`src/rtl/mac_array_3x3.sv`:
```
// 3x3 outer-product multiply-accumulate grid fed by the matrix memory bank.
// Result cells are drained row-major over a valid/ready stream once multiplication completes.
module mac_array_3x3 #(
  parameter int DATA_W = 4,
  parameter int ACC_W  = 10
) (
  input  logic              clk,
  input  logic              rst,
  input  logic [DATA_W-1:0] data_outw1,
  input  logic [DATA_W-1:0] data_outw2,
  input  logic [DATA_W-1:0] data_outw3,
  input  logic [DATA_W-1:0] data_outx1,
  input  logic [DATA_W-1:0] data_outx2,
  input  logic [DATA_W-1:0] data_outx3,
  input  logic [8:0]        ld_mac,
  input  logic [8:0]        clear_mac,
  input  logic              unload_res,
  input  logic [1:0]        row_w,
  input  logic [1:0]        col_x,
  output logic [ACC_W-1:0]  res_data,
  output logic [3:0]        res_idx,
  output logic              res_valid,
  input  logic              res_ready,
  output logic              res_last,
  output logic              mac_done
);

  typedef enum logic [1:0] {
    IDLE  = 2'd0,
    DRAIN = 2'd1,
    DONE  = 2'd2
  } state_t;

  state_t state_q, state_d;

  logic [DATA_W-1:0]   w_el [3];
  logic [DATA_W-1:0]   x_el [3];
  logic [2*DATA_W-1:0] prod [9];
  logic [ACC_W-1:0]    acc_q [9];
  logic [ACC_W-1:0]    acc_d [9];

  logic [1:0]       r_q, c_q, r_d, c_d;
  logic [1:0]       rows_q, cols_q, rows_d, cols_d;
  logic [1:0]       nr, nc;
  logic             valid_d, last_d, done_d;
  logic [ACC_W-1:0] data_d;
  logic [3:0]       idx_d;

  assign w_el[0] = data_outw1;
  assign w_el[1] = data_outw2;
  assign w_el[2] = data_outw3;
  assign x_el[0] = data_outx1;
  assign x_el[1] = data_outx2;
  assign x_el[2] = data_outx3;

  function automatic logic [3:0] cell_idx(input logic [1:0] r, input logic [1:0] c);
    return {2'b00, r} * 4'd3 + {2'b00, c};
  endfunction

  always_comb begin : outer_product
    for (int i = 0; i < 3; i++)
      for (int j = 0; j < 3; j++)
        prod[3*i+j] = w_el[i] * x_el[j];
  end

  // Clear wins over load; draining freezes the grid so the beat on the bus cannot change.
  always_comb begin : acc_next
    for (int k = 0; k < 9; k++) begin
      acc_d[k] = acc_q[k];
      if (clear_mac[k] && state_q != DRAIN)
        acc_d[k] = '0;
      else if (ld_mac[k] && state_q == IDLE)
        acc_d[k] = acc_q[k] + ACC_W'(prod[k]);
    end
  end

  // NOTE: the accumulator array is reset explicitly because a rst mid-job must leave every cell at 0.
  always_ff @(posedge clk) begin : acc_reg
    for (int k = 0; k < 9; k++) begin
      if (rst) acc_q[k] <= '0;
      else     acc_q[k] <= acc_d[k];
    end
  end

  // NOTE: sequential state uses non-blocking assignments so every register samples pre-edge values.
  always_ff @(posedge clk) begin : state_reg
    if (rst) state_q <= IDLE;
    else     state_q <= state_d;
  end

  always_comb begin : next_state
    state_d = state_q;
    case (state_q)
      IDLE:    if (unload_res) state_d = (row_w == 2'd0 || col_x == 2'd0) ? DONE : DRAIN;
      DRAIN:   if (res_ready && res_last) state_d = DONE;
      DONE:    if (!unload_res) state_d = IDLE;
      default: state_d = IDLE;
    endcase
  end

  // NOTE: every signal written here gets a default first, so no path can infer a latch.
  always_comb begin : output_next
    r_d     = r_q;
    c_d     = c_q;
    rows_d  = rows_q;
    cols_d  = cols_q;
    nr      = r_q;
    nc      = c_q;
    valid_d = res_valid;
    data_d  = res_data;
    idx_d   = res_idx;
    last_d  = res_last;
    done_d  = 1'b0;
    case (state_q)
      IDLE: begin
        if (unload_res) begin
          rows_d = row_w;
          cols_d = col_x;
          r_d    = 2'd0;
          c_d    = 2'd0;
          if (state_d == DRAIN) begin
            valid_d = 1'b1;
            idx_d   = 4'd0;
            data_d  = acc_d[0];
            last_d  = (row_w == 2'd1) && (col_x == 2'd1);
          end else begin
            done_d = 1'b1;
          end
        end
      end
      DRAIN: begin
        if (res_ready) begin
          if (res_last) begin
            valid_d = 1'b0;
            last_d  = 1'b0;
            done_d  = 1'b1;
          end else begin
            if (c_q == cols_q - 2'd1) begin
              nc = 2'd0;
              nr = r_q + 2'd1;
            end else begin
              nc = c_q + 2'd1;
            end
            r_d    = nr;
            c_d    = nc;
            idx_d  = cell_idx(nr, nc);
            data_d = acc_d[idx_d];
            last_d = (nr == rows_q - 2'd1) && (nc == cols_q - 2'd1);
          end
        end
      end
      default: ;
    endcase
  end

  always_ff @(posedge clk) begin : output_reg
    if (rst) begin
      r_q       <= '0;
      c_q       <= '0;
      rows_q    <= '0;
      cols_q    <= '0;
      res_valid <= 1'b0;
      res_data  <= '0;
      res_idx   <= '0;
      res_last  <= 1'b0;
      mac_done  <= 1'b0;
    end else begin
      r_q       <= r_d;
      c_q       <= c_d;
      rows_q    <= rows_d;
      cols_q    <= cols_d;
      res_valid <= valid_d;
      res_data  <= data_d;
      res_idx   <= idx_d;
      res_last  <= last_d;
      mac_done  <= done_d;
    end
  end

endmodule

```
`config.mk`:
```
export PLATFORM = asap7
export DESIGN_NAME = mac_array_3x3
export DESIGN_NICKNAME = d
export VERILOG_FILES = /design/src/rtl/mac_array_3x3.sv
export SDC_FILE = /design/constraint.sdc
export NUM_CORES = 1
export LEC_CHECK = 0
export BUFFER_PORTS_ARGS = -buffer_cell BUFx2_ASAP7_75t_R
export CAP_MARGIN = 30
export CORE_MARGIN = 1
export CORE_UTILIZATION = 45
export CORNER = TC
export DETAILED_ROUTE_END_ITERATION = 10
export MAX_ROUTING_LAYER = M5
export PLACE_DENSITY = 0.71
export SLEW_MARGIN = 20
export SYNTH_ARGS = -nofsm -noshare
export SYNTH_HDL_FRONTEND = slang
export SYNTH_SLANG_ARGS = --single-unit
```
`constraint.sdc`:
```
# times in ps, capacitances in fF
create_clock -name clk -period 1810 [get_ports clk]
set_input_delay 362 -clock clk [delete_from_list [all_inputs] [get_ports clk]]
set_output_delay 362 -clock clk [all_outputs]
set_load 5 [all_outputs]
```
==> run summary, run 1 <==
Along the worst path, the maximum fanout reaches 33. For the via count, the log shows 14700. By startpoint and endpoint, the worst setup path is classified as in2reg.

In this run, post-CTS repair resized a total of 0 instances. For this design, the sink count on the clock tree is 117. Proportion of layout cells with a drive suffix above 1: 0.403.

The run gives 0.307 as the clock group share of total power. The max-slew violation count is 0. The analysis attributes to net switching a power of 0.119 mW. The total of warnings raised by yosys is 1, and the detailed-placement wirelength estimate is 3500 µm.

For flop-to-flop paths, the worst setup slack is 1216 ps. The via count of the first global-routing pass was 13200; the CTS H-tree depth was 4. For the number of max-capacitance violations reported, the log shows 0.

Dividing total power by cell area gives a power density of 1660 mW/mm². Clock-pin slew was measured on the worst setup and hold paths at 15 ps. The number of buffers and inverters on the critical path is 4.

The switching power as a share of total power works out to 0.347. The worst hold path terminates at res_valid$_SDFFE_PP0P_. The transition time at the pin with the least slew margin is 242 ps. Clock tree synthesis inserted a total of 17 buffers. The layout has 2141 filler cells. For this design the static power due to leakage is 176 nW.

The fraction of the cycle the final worst path needs works out to 0.549. The area share of the leading cell type in the synthesized netlist is 0.173, and the relative contribution of combinational cells to total power is 0.437. Data arrival time of the worst path: 1061 ps.

The min-delay analysis places its worst path in the category reg2reg. The signal on the critical path passes through BUFx2 > AND2x2 > XNOR2x2 > XNOR2x2 > FAx1 > INVx1 > FAx1 > INVx1 > FAx1 > INVx1 > FAx1 > XNOR2x2 > XNOR2x2 > AND2x2 > AO221x1 > OA211x2 > OR3x1 > AO21x1 > OA211x2 > OAI22x1 > AND2x4. On the worst path, the slowest cell contributes a delay of 54 ps.

The distinct cell type count after synthesis came out at 39. The cell with the largest stage delay on the worst path was BUFx2. For the number of failing setup endpoints in the final timing report, the log shows 0. The clock latency on the worst-skew pair is 88 ps.

The clock tree root buffer cell is BUFx4. Setup total negative slack on the finished layout was measured at 0 ps. The run gives 56 as the maximum number of pins on one net before global-route repair. The clock arrives with 6.25 ps of skew. The dominant cell type by area after synthesis is DFFHQNx1.

The starting DRC count in detailed routing is 498, and the routed length per instance is 2.55 µm. The floorplan step defined a die boundary enclosing 527 µm². Once detail routing completed, the nets flagged for antenna violations numbered 0. The area of all placed cells without fillers was 206 µm². The critical register-to-register path endpoint is res_data[5]$_SDFFE_PP0P_. Cell depth of the worst setup path: 21. For the sequential cell fraction of total power, the log shows 0.257.

The global route total overflow is 0, and the number of top-level pins is 67. Counting every instance in the synthesized netlist gives 1661. TritonCTS built the clock tree.

The number of buffers inserted for hold repair after clock tree synthesis is 0. The logs give 0 for the number of antenna repair diodes and 0 for the post-detailed-route DRC marker count. Overall fraction of global-route tracks in use: 0.137. Summed over all layers, the routed wires come to 4630 µm. The logs give 0 for the hold violation total from the final report and 0.455 for the initial core utilization. The run finished with clean final reports. Averaged over all synthesized cells, the footprint is 0.119 µm².

The maximum vdd ir drop came out at 0.757 mV. In this run, synthesis produced a sequential element count of 117. The clock passes through at most 2 buffers. The cell family contributing the most delay on the critical path is adder cells. The data required time of the worst path was 1877 ps. The startpoint kind of the worst setup timing path was a primary input. STA classifies the critical path endpoint as a register. Internal power comes to 0.223 mW. At the end of routability-driven placement, the weighted congestion stood at 0.707. The run gives 0.474 as the post-layout utilization of the core. The count of cells along the worst register-to-register path was 17. The height of the die came out at 23.0 µm.

The die is 23.0 µm wide. Share of synthesized area occupied by flip-flops and latches: 0.173. Setup repair after global routing left no endpoint under its margin. Once placement finished, the instance area stood at 200 µm². The region available for standard cell placement spans 434 µm². The tools report the total number of placement rows as 77. In the post-synthesis netlist, the biggest area contributors are DFFHQNx1 (17%), XNOR2x2 (12%), FAx1 (8.8%), AND2x2 (8.7%), INVx1 (4.5%). The share of flip-flops with an asynchronous set or reset after synthesis was 0. The worst register-to-register path begins at acc_q[2][1]$_SDFF_PP0_. In this run the cell area of the synthesized design comes to 198 µm². For the finished layout, the period the worst path requires is 994 ps. The first global-routing pass estimated 7060 µm of wire. The worst max-slew margin expressed relative to the limit was 0.244. The tools report the critical hold path startpoint as res_valid$_SDFFE_PP0P_.

Static timing analysis puts the maximum clock frequency at 1.01 GHz. Number of nets in the layout: 1781. Compared with the post-synthesis result, the final layout area differs by 4.12%. The number of nets in the synthesized netlist is 1796.

The worst hold path cell count is 1. For this run, the leading register cell type out of synthesis is DFFHQNx1. The via-per-instance ratio is 8.09, and the post-CTS repair timing setup buffer count is 0. Port buffer count: 66. The first TritonRoute pass finished after 4 iterations.
-- placed cells by master, fill, tap and decap left out, types with 2 or more instances in the layout --
master / count
INVx1: 201
AND2x2: 196
XNOR2x2: 147
DFFHQNx1: 117
AND3x1: 94
NAND2x1: 92
FAx1: 85
NOR2x1: 69
AO21x1: 68
BUFx2: 67
OR3x1: 62
OA211x2: 61
MAJx2: 58
XOR2x2: 47
AND4x1: 44
AO221x1: 34
OA21x2: 28
NOR3x1: 20
AOI21x1: 19
BUFx10: 18
AO32x1: 15
OAI21x1: 14
OAI22x1: 12
OR2x2: 10
AO22x1: 10
OA22x2: 9
NAND3x1: 9
OR4x1: 8
AOI22x1: 6
INVx3: 6
OA222x2: 5
AOI211x1: 5
OA31x2: 4
BUFx24: 4
BUFx3: 4
AND5x1: 3
OR5x1: 2
-- routing by layer --
layer	vias up	routed length, µm	GRT usage
M1	5360	-	-
M2	8215	1810	0.260
M3	1014	2170	0.201
M4	82	532	0.0320
M5	0	110	0.0206
M6	0	0	-
M7	-	0	-
-- kinds of logic after synthesis --
family | Yosys count | share of synthesized area
AO/OA/AOI/OAI | 290 | 0.174
XOR/XNOR | 195 | 0.158
adder cells (fa/ha/maj) | 143 | 0.126
buffers and inverters | 306 | 0.0840
flip-flops | 117 | 0.173
AND/OR/NAND/NOR | 610 | 0.285
-- final cells by class --
type / instances / area (µm²) / share of cell area
flip-flops and latches: 117 / 34.1 / 0.166
clock inverters: 7 / 0.539 / 0.00262
repair buffers: 70 / 5.16 / 0.0251
multi-input cells: 1238 / 147 / 0.714
clock buffers: 25 / 5.72 / 0.0278
inverters: 202 / 8.85 / 0.0430
well taps: 154 / 4.49 / 0.0218
-- cells in the mapped netlist (all sizes together), types with 20 or more instances --
library cell	instances
INV	202
AND2	197
XNOR2	148
DFFHQN	117
BUF	104
AND3	94
NAND2	92
FA	85
NOR2	69
AO21	68
OR3	62
OA211	61
MAJ	58
XOR2	47
AND4	44
AO221	34
OA21	28
NOR3	20
-- how the worst max path moves through the flow --
stage | endpoint | from
after floorplan | res_data[5]$_SDFFE_PP0P_ | data_outx1[1]
after global placement | res_data[5]$_SDFFE_PP0P_ | data_outx1[1]
after detailed placement | res_data[5]$_SDFFE_PP0P_ | data_outx1[1]
after CTS | res_data[5]$_SDFFE_PP0P_ | data_outx1[1]
after global routing | res_data[5]$_SDFFE_PP0P_ | data_outx1[1]
final | res_data[5]$_SDFFE_PP0P_ | data_outx1[1]
-- registers in the layout, summed over array words and instances, names as in the netlist --
register and cells:
rows_q 2, acc_q 90, mac_done 1, res_last 1, res_idx 4, r_q 2, c_q 2, res_valid 1
cols_q 2, state_q 2, res_data 10
-- stage by stage --
stage	power (mW)	instances	setup slack, ps	hold slack (ps)
6_report	0.342	1813	816	59.2
5_1_grt	0.351	1813	798	62.2
4_1_cts	0.341	1813	826	60.0
3_5_place_dp	0.239	1781	736	60.0
3_3_place_gp	0.237	1781	742	58.8
2_1_floorplan	0.224	1661	790	56.7
-- power groups by stage --
stage / Clock, mW / Sequential, mW / Combinational, mW
after floorplan: 0 / 0.0894 / 0.135
after global placement: 0 / 0.0902 / 0.147
after detailed placement: 0 / 0.0901 / 0.148
after CTS: 0.105 / 0.0878 / 0.149
after global routing: 0.108 / 0.0879 / 0.156
final: 0.105 / 0.0878 / 0.149
Note: power is estimated with default switching activity, not from simulation.
==> run 2: changes to the inputs <==
--- a/config.mk
+++ b/config.mk
@@ -5,6 +5,7 @@
 export SDC_FILE = /design/constraint.sdc
 export NUM_CORES = 1
 export LEC_CHECK = 0
+export ABC_AREA = 1
 export BUFFER_PORTS_ARGS = -buffer_cell BUFx2_ASAP7_75t_R
 export CAP_MARGIN = 30
 export CORE_MARGIN = 1
@@ -12,7 +13,7 @@
 export CORNER = TC
 export DETAILED_ROUTE_END_ITERATION = 10
 export MAX_ROUTING_LAYER = M5
-export PLACE_DENSITY = 0.71
+export PLACE_DENSITY = 0.73
 export SLEW_MARGIN = 20
 export SYNTH_ARGS = -nofsm -noshare
 export SYNTH_HDL_FRONTEND = slang
==> constraint.sdc (replaced) <==
# times in ps, capacitances in fF
create_clock -name clk -period 846 [get_ports clk]
set_input_delay 169.2 -clock clk [delete_from_list [all_inputs] [get_ports clk]]
set_output_delay 169.2 -clock clk [all_outputs]
set_load 5 [all_outputs]
==> run summary, run 2 <==
The post-CTS repair timing setup buffer count was 0 (unchanged); the via-per-instance ratio was 7.15 (-12%). The via count was 14200 (-3.0%). Total core area: 438 µm² (+0.78%). The run gives 13400 (+2.0%) as the via count of the first global-routing pass. The biggest cell delay along the critical path was 86 ps (+32 ps).

The maximum clock rate came out at 1.43 GHz. The critical register-to-register path endpoint is res_idx[3]$_SDFFE_PP0P_. The switching power total is 0.282 mW (+140%). The end point of the most critical hold path was rows_q[1]$_SDFFE_PP0P_. TritonCTS built the clock tree. For the total of warnings raised by yosys, the log shows 1 (unchanged).

The sequential cell fraction of total power is 0.253 (-0.004), and the area share of the leading cell type in the synthesized netlist is 0.170 (-0.00243). The cell area after synthesis was 201 µm² (+1.4%); the area occupied by multi-input gates was 147 µm² (-0.32%). The data required time of the worst path was 911 ps (-966 ps); the number of synthesized register bits was 117 (unchanged). The run gives 0.463 (+0.026) as the relative contribution of combinational cells to total power. For the routed wire length on M4, the log shows 449 µm (-16%).

The total clock sinks is 117 (unchanged). The CTS H-tree depth was 4 (unchanged); the length of routed wiring on M2 was 1690 µm (-6.9%). Clock tree synthesis selected as its root buffer the cell BUFx4.

The worst register-to-register path begins at state_q[0]$_SDFF_PP0_. The power consumption is 0.761 mW (+120%), and the final critical delay including setup and external delays is 701 ps. The total power divided by cell area came out at 3610 mW/mm² (+120%).

The dominant cell type by area after synthesis is DFFHQNx1. By count the netlist is led by INVx1 (305), NOR2x1 (181), NAND2x1 (172). Worst min-delay path class: reg2reg. The port buffer count works out to 66 (unchanged). The largest family of logic cells by synthesized area is simple AND/OR/NAND/NOR gates.

The tools report the setup clock skew after layout as 5.48 ps (-0.771 ps). Cell with the largest stage delay on the worst path: FAx1. The fraction of the cycle the final worst path needs was 0.828; the share of flip-flops with an asynchronous set or reset after synthesis was 0 (unchanged). The number of buffers on the longest clock path was 2 (unchanged); the fraction of the mapped netlist area in simple logic gates was 0.270 (-0.0155). The cell repeated most along the worst path was FAx1. The maximum fanout count along the critical path was 13 (-61%). The count of cells along the worst register-to-register path works out to 8 (-9). Max-slew violation count: 0 (unchanged). The hold violation total from the final report is 0 (unchanged), and the total number of placement rows is 77 (unchanged). The routed length per instance is 2.13 µm (-17%), and the die boundary width is 23.1 µm (+0.65%).

The number of buffers created by CTS is 17 (unchanged). The run gives 0 (unchanged) as the number of failing setup endpoints in the final timing report. The total M3 wirelength after detailed routing is 2030 µm (-6.6%), and the distinct cell type count after synthesis is 39 (unchanged). The worst hold path cell count was 1 (unchanged); the height of the die was 23.1 µm (+0.65%). Area of the die: 534 µm² (+1.3%).

The most common cell after layout, fill and taps aside is INVx1. The total iterations of the first detailed-routing run came out at 4 (unchanged). The logs give 67 (unchanged) for the number of top-level pins and 1990 (+9.8%) for the final instance count without filler cells.

Detailed-placement wirelength estimate: 3380 µm (-3.5%). The worst setup path is launched from a primary input. The number of nets in the layout is 1958 (+9.9%). The xor-xnor portion of the synthesized cell area is 0.111 (-0.0470).

The synthesized-area fraction occupied by ao, oa, aoi and oai cells was 0.256 (+0.0822); the number of placed instances, taps included was 1956 (+9.8%). The run gives 765 ps (-296 ps) as the data arrival time of the worst path. The most repeated cell in the gate-level netlist after synthesis is INVx1. The number of buffers inserted for hold repair after clock tree synthesis is 0 (unchanged).

The run finished with clean final reports. The signal on the critical path passes through BUFx2 > NAND2x1 > XOR2x2 > XOR2x2 > FAx1 > INVx1 > FAx1 > FAx1 > INVx1 > FAx1 > NAND2x1 > AOI21x1 > INVx1 > OAI21x1 > NAND2x1 > AO21x1 > NOR2x1 > NOR2x1 > NOR2x1 > OAI21x1 > AOI21x1 > OAI21x1 > AOI21x1. The logs give 177 nW (+0.82%) for the cell leakage power and 87 ps (about the same) for the clock latency on the worst-skew pair. The logs give 1936 (+7.8%) for the post-synthesis net count and 0 (unchanged) for the quantity of gates resized following cts. The overall routed net length came out at 4230 µm (-8.5%). The largest registers in the layout are acc_q x90, res_data x10, res_idx x4.

The worst setup slack for register-to-register paths is 249 ps (-967 ps), and the worst max-slew margin expressed relative to the limit is 0.226 (-0.0181). Sorting the synthesized cells by area gives the leading types as DFFHQNx1 (17%), XOR2x2 (9.7%), FAx1 (8.6%), NOR2x1 (7.9%), NAND2x1 (7.5%). The post-route worst hold slack is 58.4 ps (-0.776 ps). The critical setup path kind was in2reg. The first-pass GRT wire length is 6690 µm (-5.3%). The flip-flop count of the largest register after layout works out to 90 (unchanged). The logs give 0 (unchanged) for the number of max-capacitance violations reported and 0 (unchanged) for the global route total overflow. The count of nets left with antenna violations after detail routing was 0 (unchanged); the adder-cell share of the synthesized area was 0.0937 (-0.0325). The worst hold path begins at rows_q[1]$_SDFFE_PP0P_. The transition time at the pin with the least slew margin is 248 ps (+5.80 ps).

The worst setup path is captured at a register. The tools report the overall fraction of global-route tracks in use as 0.127 (-0.0101). The logs give 0.170 (-0.00243) for the share of synthesized area occupied by flip-flops and latches and 0 (unchanged) for the post-detailed-route DRC marker count. The switching power as a share of total power works out to 0.370 (+0.0226). The register with the most flip-flops in the final layout is acc_q. The clock-pin slew on the worst setup and hold paths is 14 ps (about the same), and the number of filler instances in the final layout is 2281 (+6.5%). The clock group share of total power was 0.284 (-0.023). In the layout the commonest cells are INVx1 (304), NOR2x1 (181), NAND2x1 (172), AND2x2 (157), AO21x1 (154).

Initial core utilization: 0.458 (+0.00296). The setup TNS is 0 ps (unchanged), and the routability congestion estimate is 0.670 (-5.3%). The tools report the starting DRC count in detailed routing as 251 (-50%). The area added between synthesis and finish is 5.23%. Setup repair after global routing left no endpoint under its margin.

The average cell area after synthesis works out to 0.111 µm² (-6.5%). The run gives 34.1 µm² (unchanged) as the combined flip-flop and latch cell area. The dominant register cell in the synthesized netlist was DFFHQNx1.

The maximum number of pins on one net before global-route repair came out at 67 (+20%). The maximum vdd ir drop came out at 1.65 mV (+120%). For the instance count of the mapped netlist, the log shows 1801 (+8.4%). The proportion of layout cells with a drive suffix above 1 was 0.273 (-0.130). For the number of antenna repair diodes, the log shows 0 (unchanged). The run gives 0.480 mW (+120%) as the internal portion of total power.
[run 2: cells by family (layout without fill, tap and decap cells)]
| kind of cell | count (synthesis) | after routing |
|---|---|---|
| adder cells (fa/ha/maj) | 96 | 96 |
| flip-flops | 117 | 117 |
| AND/OR/NAND/NOR | 590 | 590 |
| XOR/XNOR | 139 | 139 |
| buffers and inverters | 381 | 416 |
| AO/OA/AOI/OAI | 478 | 478 |
[run 2: metrics by stage]
step	utilization	setup WS [ps]	instance area, µm²
3_5_place_dp	0.468	56.2	205
3_3_place_gp	0.466	72.7	204
4_1_cts	0.481	146	211
2_1_floorplan	-	119	201
5_1_grt	0.482	118	211
6_report	0.482	145	211
[run 2: critical path: cells and delay by family]
kind                       cells  cell delay, ps
adders and majority gates      4             201
AOI/OAI and AO/OA              7             114
and+or+nand+nor                6             113
buffers and inverters          4              93
xor gates and xnor gates       2              69
[run 2: power groups by stage]
| stage | combinational [mW] | clock, mW | sequential [mW] |
|---|---|---|---|
| 5_1_grt | 0.369 | 0.224 | 0.193 |
| 4_1_cts | 0.352 | 0.218 | 0.192 |
| 3_5_place_dp | 0.351 | 0 | 0.197 |
| 3_3_place_gp | 0.347 | 0 | 0.197 |
| 6_report | 0.353 | 0.216 | 0.192 |
| 2_1_floorplan | 0.320 | 0 | 0.195 |
[run 2: routing by layer]
metal  vias to the layer above  global-route usage  part of all wire
M7                           -                   -                 0
M6                           0                   -                 0
M5                           0              0.0150             0.015
M4                          60              0.0278              0.11
M3                         762               0.192              0.48
M2                        7894               0.239              0.40
M1                        5522                   -                 -
[run 2: how the worst max path moves through the flow]
stage	start	to	slack (ps)	depth (start not counted)
floorplan	data_outw1[1]	res_data[7]$_SDFFE_PP0P_	119	23
global placement	data_outx3[2]	res_data[7]$_SDFFE_PP0P_	73	23
detailed placement	data_outx3[2]	res_data[7]$_SDFFE_PP0P_	56	23
CTS	data_outx3[2]	res_data[7]$_SDFFE_PP0P_	146	23
global route	data_outx3[2]	res_data[7]$_SDFFE_PP0P_	118	23
finish	data_outx3[2]	res_data[7]$_SDFFE_PP0P_	145	23
[run 2: layout make-up]
cell class                      count  area share
Inverter                          309      0.0644
Clock inverter                      2    0.000691
Clock buffer                       30      0.0280
Timing Repair Buffer               75      0.0296
Sequential cell                   117       0.162
Multi-Input combinational cell   1303       0.694
Tap cell                          154      0.0213
==> run 3: changes to the inputs <==
--- a/config.mk
+++ b/config.mk
@@ -13,7 +13,7 @@
 export CORNER = TC
 export DETAILED_ROUTE_END_ITERATION = 10
 export MAX_ROUTING_LAYER = M5
-export PLACE_DENSITY = 0.73
+export PLACE_DENSITY = 0.71
 export SLEW_MARGIN = 20
 export SYNTH_ARGS = -nofsm -noshare
 export SYNTH_HDL_FRONTEND = slang
==> constraint.sdc (replaced) <==
# times in ps, capacitances in fF
create_clock -name clk -period 695 [get_ports clk]
set_input_delay 139 -clock clk [delete_from_list [all_inputs] [get_ports clk]]
set_output_delay 139 -clock clk [all_outputs]
set_load 5 [all_outputs]
==> run summary, run 3 (synthesis results as in run 2) <==
The flow ran to the end, and the final reports show no timing, DRC or antenna violations. The count of nets left with antenna violations after detail routing came out at 0 (unchanged). The total core area is 438 µm² (unchanged). For the global route total overflow, the log shows 0 (unchanged). The largest register by flop count is acc_q. The overall fraction of global-route tracks in use is 0.131 (+0.00392), and the starting DRC count in detailed routing is 240 (-4.4%). The total power divided by cell area came out at 4200 mW/mm² (+16%).

The worst register-to-register path begins at state_q[1]$_SDFF_PP0_. Final instance count without filler cells: 2098 (+5.4%). For the number of failing setup endpoints in the final timing report, the log shows 0 (unchanged). The maximum fanout count along the critical path works out to 6 (-7). The run gives 2.33 mV (+41%) as the maximum vdd ir drop. The run gives 0.505 (+0.0228) as the post-layout utilization of the core. The maximum number of pins on one net before global-route repair was 67 (unchanged). Clock tree root buffer cell: BUFx4. The routability congestion estimate came out at 0.666 (-0.46%). In this run the most critical hold path is launched from rows_q[1]$_SDFFE_PP0P_.

The tools report the initial core utilization as 0.458 (unchanged). The tools report the max-slew violation count as 0 (unchanged). The logs give 0 (unchanged) for the hold violation total from the final report and 0 (unchanged) for the number of max-capacitance violations reported. The number of buffers created by CTS is 17 (unchanged). The number of buffers on the longest clock path was 2 (unchanged). For the data required time of the worst path, the log shows 765 ps (-146 ps). The port buffer count was 66 (unchanged); the number of nets in the layout was 2068 (+5.6%). The run gives 192 nW (+8.1%) as the cell leakage power.

The endpoint class of the critical path was a register. The most common cell after layout, fill and taps aside is INVx1. The post-route worst hold slack was 56.9 ps (-1.52 ps); the clock-pin slew on the worst setup and hold paths was 14 ps (about the same).

The proportion of layout cells with a drive suffix above 1 was 0.314 (+0.0409). The routed length per instance came out at 2.08 µm (-2.2%). Area of the die: 534 µm² (unchanged).

The area occupied by multi-input gates was 147 µm² (about the same); the power consumption was 0.929 mW (+22%). The worst setup path is of the in2reg kind. The flip-flop count of the largest register after layout came out at 90 (unchanged). Total number of placement rows: 77 (unchanged). Number of filler instances in the final layout: 2234 (-2.1%). The total clock sinks was 117 (unchanged); the setup clock skew after layout was 7.60 ps (+2.11 ps). TritonCTS built the clock tree. The transition time at the pin with the least slew margin came out at 248 ps (-0.119 ps).

The via count was 14800 (+4.0%); the overall routed net length was 4370 µm (+3.1%). For the number of placed instances, taps included, the log shows 2066 (+5.6%). Setup repair after global routing left no endpoint under its margin. The tools report the source of the critical timing path as data_outx2[2].

The post-detailed-route DRC marker count was 0 (unchanged). The height of the die works out to 23.1 µm (unchanged). The worst setup path is launched from a primary input. The via-per-instance ratio came out at 7.06 (-1.4%). The run gives 4 (unchanged) as the CTS H-tree depth.

The total iterations of the first detailed-routing run was 4 (unchanged); the maximum clock rate was 1.54 GHz. The worst-case setup margin in the final layout was 44.5 ps (-101 ps); the detailed-placement wirelength estimate was 3510 µm (+3.9%). The run gives 67 (unchanged) as the number of top-level pins.

The quantity of gates resized following cts is 0 (unchanged), and the clock latency on the worst-skew pair is 87 ps (about the same). Worst max-slew margin expressed relative to the limit: 0.226 (+0.000371). The combined flip-flop and latch cell area was 34.1 µm² (unchanged); the area added between synthesis and finish was 10.2%. The minimum setup slack after placement was -38.5 ps (-94.6 ps). The tools report the number of buffers inserted for hold repair after clock tree synthesis as 0 (unchanged). The fraction of the cycle the final worst path needs was 0.936; the via count of the first global-routing pass was 13900 (+3.7%).

The number of antenna repair diodes came out at 0 (unchanged). The largest registers in the layout are acc_q x90, res_data x10, res_idx x4. In the layout the commonest cells are INVx1 (304), NOR2x1 (181), NAND2x1 (171), AND2x2 (157), AO21x1 (154). The data arrival time of the worst path is 721 ps (-45 ps). The worst min-delay path class is reg2reg. The post-CTS repair timing setup buffer count was 0 (unchanged); the final critical delay including setup and external delays was 650 ps.

The first-pass GRT wire length was 6940 µm (+3.8%); the die boundary width was 23.1 µm (unchanged).
## run 3: cell count changes in the layout (fill, tap and decap cells not counted), sizes merged
| cell | before | now |
|---|---|---|
| BUF | 105 | 211 |
| INV | 311 | 313 |
## run 3: through the flow
stage | setup TNS, ps | instance area, µm²
6_report | 0 | 221
5_1_grt | 0 | 221
4_1_cts | 0 | 220
3_5_place_dp | -157 | 215
3_3_place_gp | -110 | 214
2_1_floorplan | 0 | 201
## run 3: report_power, final
group / total [mW] / leakage (nW) / internal [mW] / switching [mW]
clock: 0.243 / 7.98 / 0.154 / 0.0889
sequential: 0.233 / 26.0 / 0.222 / 0.0107
combinational: 0.453 / 158 / 0.205 / 0.248
## run 3: worst max-delay path: stages
cell     delay [ps]
BUFx2            28
BUFx3            31
AND2x2           22
AO21x1           21
OA21x2           19
XOR2x2           36
FAx1             39
INVx1            19
FAx1             39
INVx1            19
FAx1             31
INVx1            23
FAx1             33
MAJx2            34
OAI21x1          18
NAND3x1          25
AOI21x1          13
NAND2x1          13
AOI21x1          14
NAND2x1          18
AOI21x1          16
OAI21x1          24
AOI21x1          14
OAI21x1          18
AOI21x1          11
## run 3: final cells by class
class	instances	area share
repair buffers	185	0.0760
inverters	309	0.0615
flip-flops and latches	117	0.154
multi-input cells	1303	0.663
clock inverters	4	0.00145
well taps	154	0.0203
clock buffers	26	0.0232
## run 3: path summary, 6_finish.rpt
check                                           endpoint  slack [ps]  cells after the start
worst max register to register  res_data[5]$_SDFFE_PP0P_         137                     11
worst max-delay path            res_data[9]$_SDFFE_PP0P_          45                     25
worst min-delay path              rows_q[1]$_SDFFE_PP0P_          57                      1
worst min register to register    rows_q[1]$_SDFFE_PP0P_          57                      1
## run 3: metal layers
metal  routed length (µm)  track usage  vias up
M7                      0            -        -
M6                      0            -        0
M5                     61       0.0135        0
M4                    456       0.0199       57
M3                   2150        0.204      750
M2                   1700        0.248     8255
M1                      -            -     5740
